File: src/rtl/srt_div_pkg.sv
// Shared definitions for the SRT divider back end.
//   EXP_W_D / MAN_W_D : default exponent and stored-mantissa widths
//   RES_W_D / SHIFT_W_D : derived raw-quotient and pre-shift widths
//   fp_word_t : packed IEEE-754 word {sign, exp, man}
//   flags_t   : exception flags {overflow, underflow, inexact}
package srt_div_pkg;

  localparam int EXP_W_D   = 8;
  localparam int MAN_W_D   = 23;
  localparam int RES_W_D   = MAN_W_D + 3;
  localparam int SHIFT_W_D = $clog2(RES_W_D + 1);

  localparam logic [EXP_W_D-1:0] EXP_MAX_C  = '1;
  localparam int                 EXP_BIAS_C = (1 << (EXP_W_D - 1)) - 1;

  typedef struct packed {
    logic               sign;
    logic [EXP_W_D-1:0] exp;
    logic [MAN_W_D-1:0] man;
  } fp_word_t;

  typedef struct packed {
    logic overflow;
    logic underflow;
    logic inexact;
  } flags_t;

endpackage

File: src/rtl/srt_lzc.sv
// Leading-zero counter.
//   d        : input word, counted from bit W-1 downwards
//   count    : number of leading zeros (W when d is all zero)
//   all_zero : d == 0
module srt_lzc
  import srt_div_pkg::*;
#(
  parameter int W     = RES_W_D,
  parameter int CNT_W = $clog2(W + 1)
) (
  input  logic [W-1:0]     d,
  output logic [CNT_W-1:0] count,
  output logic             all_zero
);

  // Scan upwards so the most significant set bit is the last one to win.
  always_comb begin
    count = CNT_W'(W);
    for (int i = 0; i < W; i++) begin
      if (d[i]) count = CNT_W'(W - 1 - i);
    end
  end

  assign all_zero = ~|d;

endmodule

File: src/rtl/srt_quotient_normalizer.sv
// SRT divider back end: pre-shift, normalise, round-to-nearest-even, pack.
// Two-stage pipeline with valid/ready on both sides, one result per cycle.
//   clk, rst_n        : clock, asynchronous active-low reset
//   in_valid/in_ready : input handshake
//   in_result         : raw quotient {hidden, mantissa, guard, round}
//   in_shift, in_right_shift : pre-shift amount and direction
//   in_sign, in_exponent, in_sticky : sign, biased exponent, remainder nonzero
//   out_valid/out_ready : output handshake
//   out_quotient      : packed {sign, exponent, mantissa}
//   out_overflow/out_underflow/out_inexact : exception flags
module srt_quotient_normalizer
  import srt_div_pkg::*;
#(
  parameter int EXP_W   = EXP_W_D,
  parameter int MAN_W   = MAN_W_D,
  parameter int RES_W   = MAN_W + 3,
  parameter int SHIFT_W = $clog2(RES_W + 1)
) (
  input  logic                   clk,
  input  logic                   rst_n,
  input  logic                   in_valid,
  output logic                   in_ready,
  input  logic [RES_W-1:0]       in_result,
  input  logic [SHIFT_W-1:0]     in_shift,
  input  logic                   in_right_shift,
  input  logic                   in_sign,
  input  logic [EXP_W-1:0]       in_exponent,
  input  logic                   in_sticky,
  output logic                   out_valid,
  input  logic                   out_ready,
  output logic [EXP_W+MAN_W:0]   out_quotient,
  output logic                   out_overflow,
  output logic                   out_underflow,
  output logic                   out_inexact
);

  localparam int EW = EXP_W + 2;

  typedef struct packed {
    logic [EXP_W+MAN_W:0] word;
    flags_t               flags;
  } rp_t;

  function automatic rp_t round_pack(
    input logic [RES_W-1:0]     n,
    input logic signed [EW-1:0] e,
    input logic                 s,
    input logic                 sign,
    input logic                 zero
  );
    rp_t                 r;
    logic                lsb, g, rb, up;
    logic [MAN_W+1:0]    sig;
    logic signed [EW-1:0] e_r;
    lsb = n[2];
    g   = n[1];
    rb  = n[0];
    up  = g & (rb | s | lsb);
    // Significand including the hidden bit; a carry past the hidden bit
    // leaves the stored mantissa at zero and bumps the exponent.
    sig = {1'b0, n[RES_W-1:2]} + {{(MAN_W + 1){1'b0}}, up};
    e_r = (sig[MAN_W+1:MAN_W] == 2'b10) ? e + EW'(1) : e;
    r   = '0;
    if (zero) begin
      r.word          = {sign, {(EXP_W + MAN_W){1'b0}}};
      r.flags.inexact = s;
    end else if (e_r >= $signed({2'b00, {EXP_W{1'b1}}})) begin
      r.word           = {sign, {EXP_W{1'b1}}, {MAN_W{1'b0}}};
      r.flags.overflow = 1'b1;
      r.flags.inexact  = 1'b1;
    end else if (e_r <= $signed(EW'(0))) begin
      r.word            = {sign, {(EXP_W + MAN_W){1'b0}}};
      r.flags.underflow = 1'b1;
      r.flags.inexact   = 1'b1;
    end else begin
      r.word          = {sign, e_r[EXP_W-1:0], sig[MAN_W-1:0]};
      r.flags.inexact = g | rb | s;
    end
    return r;
  endfunction

  logic adv1, adv2;
  logic vld_p1, vld_p2;

  logic [RES_W-1:0]     t, lost, n;
  logic                 sticky;
  logic [SHIFT_W-1:0]   lz;
  logic                 all_zero;
  logic signed [EW-1:0] e;

  logic [RES_W-1:0]     n_p1;
  logic signed [EW-1:0] e_p1;
  logic                 sticky_p1, sign_p1, zero_p1;
  rp_t                  rp_p2;

  assign adv2     = !vld_p2 | out_ready;
  assign adv1     = !vld_p1 | adv2;
  assign in_ready = adv1;

  // Stage 0 -> 1: pre-shift, leading-zero count, normalise
  always_comb begin
    t      = '0;
    lost   = '0;
    sticky = in_sticky;
    if (in_shift >= SHIFT_W'(RES_W)) begin
      if (in_right_shift) sticky = in_sticky | (|in_result);
    end else if (in_right_shift) begin
      t      = in_result >> in_shift;
      lost   = in_result & ~({RES_W{1'b1}} << in_shift);
      sticky = in_sticky | (|lost);
    end else begin
      t = in_result << in_shift;
    end
  end

  srt_lzc #(.W(RES_W), .CNT_W(SHIFT_W)) u_lzc (
    .d        (t),
    .count    (lz),
    .all_zero (all_zero)
  );

  assign n = t << lz;
  assign e = $signed({2'b00, in_exponent}) - $signed({{(EW - SHIFT_W){1'b0}}, lz});

  always_ff @(posedge clk or negedge rst_n) begin
    if (!rst_n) begin
      vld_p1    <= 1'b0;
      n_p1      <= '0;
      e_p1      <= '0;
      sticky_p1 <= 1'b0;
      sign_p1   <= 1'b0;
      zero_p1   <= 1'b0;
    end else if (adv1) begin
      vld_p1 <= in_valid;
      if (in_valid) begin
        n_p1      <= n;
        e_p1      <= e;
        sticky_p1 <= sticky;
        sign_p1   <= in_sign;
        zero_p1   <= all_zero;
      end
    end
  end

  // Stage 1 -> 2: round, exception select, pack
  always_ff @(posedge clk or negedge rst_n) begin
    if (!rst_n) begin
      vld_p2 <= 1'b0;
      rp_p2  <= '0;
    end else if (adv2) begin
      vld_p2 <= vld_p1;
      if (vld_p1) rp_p2 <= round_pack(n_p1, e_p1, sticky_p1, sign_p1, zero_p1);
    end
  end

  assign out_valid     = vld_p2;
  assign out_quotient  = rp_p2.word;
  assign out_overflow  = rp_p2.flags.overflow;
  assign out_underflow = rp_p2.flags.underflow;
  assign out_inexact   = rp_p2.flags.inexact;

endmodule
File: config.mk
export PLATFORM = asap7
export DESIGN_NAME = srt_quotient_normalizer
export DESIGN_NICKNAME = d
export VERILOG_FILES = /design/src/rtl/srt_div_pkg.sv /design/src/rtl/srt_lzc.sv /design/src/rtl/srt_quotient_normalizer.sv
export SDC_FILE = /design/constraint.sdc
export NUM_CORES = 1
export LEC_CHECK = 0
export ABC_AREA = 1
export BUFFER_PORTS_ARGS = -buffer_cell BUFx2_ASAP7_75t_R
export CAP_MARGIN = 20
export CORE_MARGIN = 1
export CORE_UTILIZATION = 56
export CORNER = TC
export DETAILED_ROUTE_END_ITERATION = 16
export PLACE_DENSITY = 0.89
export RECOVER_POWER = 25
export SETUP_SLACK_MARGIN = 10.0
export SLEW_MARGIN = 40
export SYNTH_ARGS = -nofsm -noshare
export SYNTH_HDL_FRONTEND = slang
export SYNTH_SLANG_ARGS = --single-unit
File: constraint.sdc
# times in ps, capacitances in fF
create_clock -name clk -period 732 [get_ports clk]
set_input_delay 146.4 -clock clk [delete_from_list [all_inputs] [get_ports clk]]
set_output_delay 146.4 -clock clk [all_outputs]
set_load 2 [all_outputs]
==> metrics.txt, run 1 <==
status finished, final reports clean; CP Depth 23; CTS Buf Count 9; Mapped Cells between 1000 and 1500; CP required between 700 and 800 ps; fraction of layout cells with a size suffix above 1 0.239; M4 usage 0.0222; CP Class reg -> reg; Slew HR 0.453; clock sink total between 70 and 80; RSZ-0062 raised after global routing false; min cycle time layout 701 ps; Die Area around 330 sq um; fill count 1173; most used cell, CP AND3x4; most frequent cells in the layout 228 x NAND2x1, 177 x INVx1, 138 x OAI21x1, 132 x AOI21x1, 130 x NOR2x1; Period Utilization, post-route 0.958; FF+latch count, synth 75; Clk Latency, worst-skew pair approximately 67 ps; max cap viols 0; Final Max Tran Viols 0; Setup WS pre-CTS -8.46 ps; post-CTS sizing 0; P_leak between 100 and 150 nW; predominant post-synthesis flop cell DFFASRHQNx1; first-pass GRT wire length about 5400 um; CP arrival roughly 740 ps; Hold Crit Class reg -> reg; Final Hold Fails 0; crit path buf inv count 1; diode count 0; setup bufs post-CTS 0; CTS max path bufs 2; Residual DRC 0; Post-CTS Hold Fix Bufs 0; Row Count 59; Cell Area, Synth roughly 150 sq um; Largest delay share family, worst path simple AND/OR/NAND/NOR gates; M2 usage 0.247; total global-route track usage 0.126; Max VDD drop ~3.6 mV; GRT overflow 0; total wire length roughly 3400 um; Via density 7.26; maximum clock rate 1430 MHz; Async S/R FF share, synth 1.00; critical path peak fanout 23; Pwr Total ~750 uW; CTS H-tree depth 3; Die Ht between 15 and 20 um; vias in the first global route between 10000 and 15000; clock-pin slew on the worst setup and hold paths 14 ps; root buffer cell BUFx4; Syn-to-layout area delta 14.8%; Mean Syn Cell Area 0.109 sq um; DR pass1 iterations 4; Reg area approximately 28 sq um; final weighted congestion in routability-driven placement just under 0.7; num ports 83; CP Cell Sequence NOR2x2, AND3x4, NAND2x2, NOR2x2, AND3x4, AND3x4, AND3x4, AND3x4, AND3x4, AND3x4, AND3x4, AND3x4, AND2x4, INVx2, OR2x2, NOR2x2, NAND2x2, NAND2x2, NAND2x2, NAND2x1, AOI21x1, OR2x2, OAI21x1; reg2reg path depth 23; Cell variety after synth 42; multi-input logic area 105 sq um; CP endpoint kind register; Slew @ Worst Pin 175 ps; Critical-path top delay cell DFFASRHQNx1; via count roughly 12000; sequential-to-total area share from yosys stat 0.193; Worst Setup Start Kind register; CTS tree built; Pwr Density about 4400 nW/um^2; wire per inst ~2 um; commonest non-fill, non-tap cell in the layout NAND2x1; slack of the critical path 30.6 ps; # nets final 1629; Ys Warns 1; Port Buffers 82; final setup fails 0; HPWL Detailed roughly 2800 um; worst hold path cell count 1; core area 257 sq um; DR iter-0 viols ~280; crit-path max cell delay around 74 ps; M3 usage in global routing 0.293; Die Wd between 15 and 20 um; largest net degree at the start of global routing 76; Initial Util 0.572; Clock Skew ~4.2 ps; Final ANT Viol Nets 0; layer with the highest usage M3
[routing by layer]
metal	wire, um	part of all wire	vias to the layer above
M7	4	0.0012	-
M6	0	0	3
M5	158	0.046	3
M4	363	0.11	137
M3	1900	0.55	929
M2	999	0.29	6475
M1	-	-	4825
[synthesized netlist by cell type, types with 5 or more instances]
| master | instances | area [sq um] |
|---|---|---|
| XOR2x2 | 9 | 1.44 |
| AO221x1 | 10 | 1.46 |
| AND3x1 | 31 | 2.71 |
| AND3x4 | 9 | 1.84 |
| AOI22x1 | 5 | 0.729 |
| NAND3x1 | 14 | 2.25 |
| BUFx6f | 6 | 0.875 |
| OA211x2 | 7 | 0.816 |
| OA21x2 | 18 | 1.84 |
| BUFx3 | 10 | 0.875 |
| OR3x1 | 35 | 3.06 |
| NOR2x1 | 130 | 11.4 |
| DFFASRHQNx1 | 75 | 28.4 |
| AO21x1 | 119 | 10.4 |
| INVx2 | 5 | 0.292 |
| BUFx2 | 46 | 3.35 |
| OAI21x1 | 138 | 16.1 |
| INVx1 | 180 | 7.87 |
| NAND2x2 | 6 | 0.875 |
| AO32x1 | 8 | 0.933 |
| AO22x1 | 17 | 2.23 |
| AND2x2 | 84 | 7.35 |
| NAND2x1 | 228 | 19.9 |
| AOI21x1 | 132 | 15.4 |
[final cells by class]
class,instances,share of cell area
clock buffers,16,0.0169
inverters,186,0.0492
multi-input cells,1028,0.619
flip-flops and latches,75,0.168
well taps,118,0.0204
tie cells,75,0.0194
repair buffers,207,0.106
[final timing paths]
| check | start | to | slack, ps |
|---|---|---|---|
| max | n_p1[2] | out_quotient[5] | 31 |
| min | out_quotient[28] | out_quotient[28] | 56 |
| max reg2reg | n_p1[2] | out_quotient[5] | 31 |
| min reg2reg | out_quotient[28] | out_quotient[28] | 56 |
| max in group asynchronous | rst_n | out_quotient[29] | 455 |
| min in group asynchronous | rst_n | out_quotient[11] | 104 |
[through the flow]
step           cell area [sq um]  hold slack [ps]  utilization  cells  setup TNS, ps
6_report                     169             56.4        0.657   1705              0
3_3_place_gp                 166             56.4        0.645   1687              0
4_1_cts                      169             57.1        0.656   1703              0
3_5_place_dp                 166             57.3        0.645   1687          -39.5
5_1_grt                      169             58.3        0.657   1705              0
2_1_floorplan                151             54.8            -   1429              0
[logic make-up (layout without fill, tap and decap cells)]
kind of cell,Yosys count,after routing,share of synthesized area
buffers and inverters,251,409,0.0952
AND/OR/NAND/NOR,552,552,0.348
AO/OA/AOI/OAI,461,461,0.347
adder cells (fa/ha/maj),1,1,0.00139
other,1,75,0.000297
XOR/XNOR,14,14,0.0154
flip-flops,75,75,0.193
[power by group]
group          switching [mW]  internal (mW)  total, mW  leakage, nW
registers              0.0193          0.153      0.173         12.3
logic                   0.279          0.179      0.457          115
clock network          0.0432         0.0771      0.120         4.08
total                   0.341          0.409      0.750          131
[sequential cells by signal, summed over array words and instances (netlist names)]
register,cells
out_quotient,32
n_p1,26
e_p1,9
out_inexact,1
out_overflow,1
out_underflow,1
out_valid,1
sign_p1,1
sticky_p1,1
vld_p1,1
zero_p1,1
Note: power is estimated with default switching activity, not from simulation.
==> run 2, diff against run 1 <==
--- a/config.mk
+++ b/config.mk
@@ -12,8 +12,9 @@
 export CORE_UTILIZATION = 56
 export CORNER = TC
 export DETAILED_ROUTE_END_ITERATION = 16
+export GPL_TIMING_DRIVEN = 0
 export PLACE_DENSITY = 0.89
-export RECOVER_POWER = 25
+export RECOVER_POWER = 100
 export SETUP_SLACK_MARGIN = 10.0
 export SLEW_MARGIN = 40
 export SYNTH_ARGS = -nofsm -noshare
==> run 2 against run 1 <==
  * Design area fell by 3.3%
  * Sequential share of layout area rose by 0.58 points
  * Clock power barely moved
  * Via count fell by 1.6%
  * Clock-buffer cell count did not move
  * Sequential power barely moved
  * Hold slack barely moved
  * Maximum frequency fell by 1.1%
  * Setup slack got worse by 7.5 ps
  * Critical path depth rose by 2
  * Critical endpoint is now out_quotient[7]
==> metrics.txt, run 2 (synthesis gave the netlist of run 1 again) <==
Via density about 7.4; Min Hold Slack about 56 ps; non-filler instance count after layout between 1500 and 2000; CTS max path bufs 2; Initial Util 0.572; wire per inst 2.11 um; num ports 83; core area around 260 sq um; clock sink total 75; CTS tree built; commonest non-fill, non-tap cell in the layout NAND2x1; slack of the critical path roughly 23 ps; Die Ht between 15 and 20 um; DR pass1 iterations 4; final weighted congestion in routability-driven placement around 0.68; clock-pin slew on the worst setup and hold paths about 14 ps; Final Hold Fails 0; final setup fails 0; maximum clock rate 1410 MHz; largest net degree at the start of global routing 76; CTS Buf Count 9; Syn-to-layout area delta 11.0%; min cycle time layout a little over 700 ps; RSZ-0062 raised after global routing false; total wire length between 3000 and 4000 um; most frequent cells in the layout 227 x NAND2x1, 178 x INVx1, 138 x OAI21x1, 132 x AOI21x1, 130 x NOR2x1; Period Utilization, post-route 0.968; CTS H-tree depth 3; Hold Crit Class reg -> reg; Max VDD drop about 3.4 mV; Clk Latency, worst-skew pair between 60 and 70 ps; GRT overflow 0; Die Area ~330 sq um; status finished, final reports clean; via count between 10000 and 15000; CP Class reg -> reg; Final ANT Viol Nets 0; Final Core Density 0.635; # nets final around 1600; Setup WS pre-CTS -72.4 ps; P_leak approximately 120 nW; Worst Setup Start Kind register; vias in the first global route around 11000; critical path peak fanout 10; max reg flops 32; first-pass GRT wire length 5490 um; diode count 0; total global-route track usage 0.128; root buffer cell BUFx4; Post-CTS Hold Fix Bufs 0; Pwr Density around 4500 nW/um^2; CP endpoint kind register; CP arrival between 700 and 800 ps; Slew HR 0.513; HPWL Detailed 2900 um; Clock Skew roughly 4.7 ps; Die Wd around 18 um; Row Count 59; DP Cell Count about 1600; fraction of layout cells with a size suffix above 1 0.212; max cap viols 0; Port Buffers just under 80; DR iter-0 viols approximately 340; Residual DRC 0; Final Max Tran Viols 0; CP required a little under 800 ps; Slew @ Worst Pin 156 ps
-- run 2: final timing paths --
kind / startpoint / to / slack [ps] / cells past startpoint
hold reg to reg: out_quotient[28] / out_quotient[28] / 56 / 1
hold / removal: out_quotient[28] / out_quotient[28] / 56 / 1
min in group asynchronous: rst_n / n_p1[10] / 80 / 1
setup reg to reg: n_p1[1] / out_quotient[7] / 23 / 25
setup / recovery: n_p1[1] / out_quotient[7] / 23 / 25
max in group asynchronous: rst_n / e_p1[1] / 443 / 3
-- run 2: critical path: stages (launching register included) --
cell	delay [ps]
DFFASRHQNx1	69
NOR2x1	29
AND3x1	45
NAND2x2	19
NOR2x2	18
AND3x4	32
AND3x4	29
AND3x4	30
AND3x4	30
AND3x4	30
AND3x4	30
AND3x4	31
AND3x4	31
AND2x4	23
INVx1	8
OR2x2	25
NOR2x1	20
NAND2x2	17
NAND2x2	19
NAND2x2	13
NAND2x1	15
AOI21x1	23
OR2x2	33
BUFx6f	22
BUFx12f	21
OAI21x1	14
-- run 2: layout make-up --
cell class              instances  area (sq um)
well taps                     118          3.44
inverters                     186          8.31
fillers                      1298          93.8
repair buffers                 85          6.24
plain buffers                  65          5.98
flip-flops and latches         75          28.4
multi-input cells            1028           105
tie cells                      75          3.28
clock buffers                  16          2.78
-- run 2: timing repair --
action                                  CTS  global route
pin swaps                                 1             2
setup buffers                             1             3
gates resized for setup                   4            14
endpoints found under the setup margin   18            24
-- run 2: metrics by stage --
stage / cell area, sq um / total power [mW] / TNS [ps]
global route: 163 / 0.758 / 0
CTS: 163 / 0.728 / 0
finish: 163 / 0.732 / 0
global placement: 160 / 0.601 / -1482
detailed placement: 160 / 0.608 / -1851
floorplan: 151 / 0.537 / 0
-- run 2: power by group --
group | internal [mW] | switching [mW] | leakage (nW)
Combinational | 0.165 | 0.278 | 105
Sequential | 0.153 | 0.0184 | 12.3
Clock | 0.0751 | 0.0423 | 3.97
Total | 0.393 | 0.339 | 121
-- run 2: routing by layer --
layer	global-route usage	wire [um]
M7	0	0
M6	0	0
M5	0.0403	162
M4	0.0279	402
M3	0.301	1930
M2	0.248	992
==> run 3, diff against run 2 <==
--- a/config.mk
+++ b/config.mk
@@ -5,15 +5,16 @@
 export SDC_FILE = /design/constraint.sdc
 export NUM_CORES = 1
 export LEC_CHECK = 0
-export ABC_AREA = 1
 export BUFFER_PORTS_ARGS = -buffer_cell BUFx2_ASAP7_75t_R
 export CAP_MARGIN = 20
 export CORE_MARGIN = 1
-export CORE_UTILIZATION = 56
+export CORE_UTILIZATION = 57
 export CORNER = TC
+export CTS_BUF_LIST = BUFx8_ASAP7_75t_R
+export CTS_CLUSTER_SIZE = 10
 export DETAILED_ROUTE_END_ITERATION = 16
 export GPL_TIMING_DRIVEN = 0
-export PLACE_DENSITY = 0.89
+export PLACE_DENSITY = 0.9
 export RECOVER_POWER = 100
 export SETUP_SLACK_MARGIN = 10.0
 export SLEW_MARGIN = 40
==> run 3 against run 2 <==
  * Register-to-register slack about the same
  * Die area fell by 3.7%
  * Global-route usage up 2.6 points
==> metrics.txt, run 3 <==
status finished, final reports clean; num ports 83; Cell variety after synth 43; max reg flops 32; post-synth top area cell DFFASRHQNx1; M2 Wirelength 1120 um; CP required between 700 and 800 ps; Die Wd ~18 um; M4 routed WL 729 um; Initial Util 0.579; Via density slightly above 9; Period Utilization, post-route 0.984; Final Max Tran Viols 0; Final Core Density 0.646; first-pass GRT wire length 6380 um; GRT overflow 0; CTS Buf Count 9; HPWL Detailed 3410 um; most frequent cells in the layout 160 x BUFx2, 112 x AO21x1, 82 x INVx1, 81 x OR3x1, 78 x OA211x2; predominant post-synthesis flop cell DFFASRHQNx1; FF+latch count, synth 75; fill count roughly 1200; Setup crit start in_shift[2]; CTS max path bufs 2; DR iter-0 viols between 400 and 500; largest net degree at the start of global routing 30; Clk Latency, worst-skew pair 54 ps; Slew HR 0.592; clock-pin slew on the worst setup and hold paths 15 ps; CP arrival between 700 and 800 ps; Row Count 58; Syn-to-layout area delta 11.4%; Setup WS pre-CTS -55.1 ps; min cycle time layout 721 ps; Max VDD drop 3.76 mV; maximum clock rate about 1400 MHz; setup TNS 0 ps; Min Hold Slack 57.7 ps; Reg area around 28 sq um; Mean Syn Cell Area approximately 0.12 sq um; Final ANT Viol Nets 0; # nets final around 1400; CP Class in -> reg; Async S/R FF share, synth 1.00; M3 routed WL 2160 um; root buffer cell BUFx8; CTS H-tree depth 3; Final Hold Fails 0; vias in the first global route between 10000 and 15000; critical path peak fanout 10; P_leak approximately 110 nW; hold path start out_quotient[8]; Residual DRC 0; Hold Crit Class reg -> reg; Pwr Density roughly 4600 nW/um^2; synth cell count leaders 112 x AO21x1, 96 x BUFx2, 85 x INVx1, 82 x OR3x1, 78 x OA211x2; slack of the critical path between 10 and 15 ps; RSZ-0062 raised after global routing false; clock sink total 75; core area 248 sq um; top-area cell type share of the netlist area 0.198; diode count 0; total wire length 4300 um; Slew @ Worst Pin 131 ps; via count 13900; multi-input logic area 104 sq um; wire per inst approximately 2.9 um; most common cell in the netlist AO21x1; Clock Skew around 3.6 ps; Cell Area, Synth about 140 sq um; Die Ht around 18 um; Mapped Cells 1195; total global-route track usage 0.154; sequential-to-total area share from yosys stat 0.198; CP endpoint kind register; Worst Setup Start Kind input port; Die Area approximately 320 sq um; Synth area leaders DFFASRHQNx1 20%, AO21x1 6.8%, OA211x2 6.3%; FF-to-FF Start n_p1[5]; max cap viols 0; Port Buffers 74; Ys Warns 1; commonest non-fill, non-tap cell in the layout BUFx2; final setup fails 0; CTS tree built; fraction of layout cells with a size suffix above 1 0.389; final weighted congestion in routability-driven placement ~0.72; DR pass1 iterations 4
==> run 3: cell types whose count changed after synthesis, sizes merged, moves of 47 or more <==
cell   delta
INV     -100
NOR2    -102
AOI21   -101
OR3      +47
OAI21    -98
NAND2   -174
OA211    +71
==> run 3: final timing paths <==
check	slack, ps	endpoint	depth (start not counted)
setup / recovery	11	e_p1[4]	20
setup reg to reg	23	out_quotient[14]	16
max in group asynchronous	440	out_quotient[3]	3
hold / removal	58	out_quotient[8]	1
min in group asynchronous	101	sign_p1	1
hold reg to reg	58	out_quotient[8]	1
==> run 3: cell type report <==
type                            count  share of cell area
Clock inverter                      7             0.00328
Sequential cell                    75               0.178
Inverter                           86              0.0239
Buffer                             98              0.0472
Clock buffer                        9             0.00984
Timing Repair Buffer               95              0.0450
Tie cell                           75              0.0205
Tap cell                          116              0.0211
Multi-Input combinational cell    935               0.651
==> run 3: metrics by stage <==
stage               instance area, sq um  power (mW)  instances
floorplan                            147       0.556       1269
global placement                     156       0.630       1459
detailed placement                   156       0.640       1461
CTS                                  159       0.732       1485
global route                         160       0.762       1496
finish                               160       0.743       1496
==> run 3: power by group <==
group,internal (mW),total (mW),switching (mW)
combinational,0.210,0.449,0.238
sequential,0.167,0.204,0.0366
clock,0.0455,0.0905,0.0450
total,0.423,0.743,0.320
==> run 3: repair_timing <==
| item | 4_1_cts | 5_1_grt |
|---|---|---|
| setup buffers | 8 | 11 |
| endpoints found under the setup margin | 33 | 39 |
| hold buffers | 0 | 0 |
| gates resized for setup | 3 | 11 |
| pin swaps | 5 | 9 |
==> run 3: per-layer routing <==
metal,vias up,global-route usage,part of all wire
M1,4787,-,-
M6,4,0.000774,0.00093
M4,293,0.0517,0.17
M3,1648,0.332,0.50
M2,7161,0.303,0.26
M7,-,0.00265,0.0016
M5,10,0.0646,0.066
==> run 3: kinds of logic (layout without fill, tap and decap cells) <==
kind of cell	after synthesis	count (layout)	share of synthesized area
compound gates	506	506	0.438
xor+xnor	30	30	0.0335
buf+inv	184	295	0.0767
flops	75	75	0.198
other cells	1	75	0.000305
simple gates	395	395	0.249
fa+ha+maj	4	4	0.00416
==> run 3: worst max-delay path: stages <==
cell     delay (ps)
BUFx2            15
BUFx2            38
BUFx2            44
BUFx3            40
BUFx2            43
OAI21x1          15
AO221x1          30
AO221x1          45
NOR2x1           25
AND3x1           33
OAI21x1          23
NAND2x2          28
INVx2            19
BUFx3            31
BUFx4f           29
FAx1             35
MAJx2            33
MAJx2            24
XNOR2x2          35
AO21x1           21
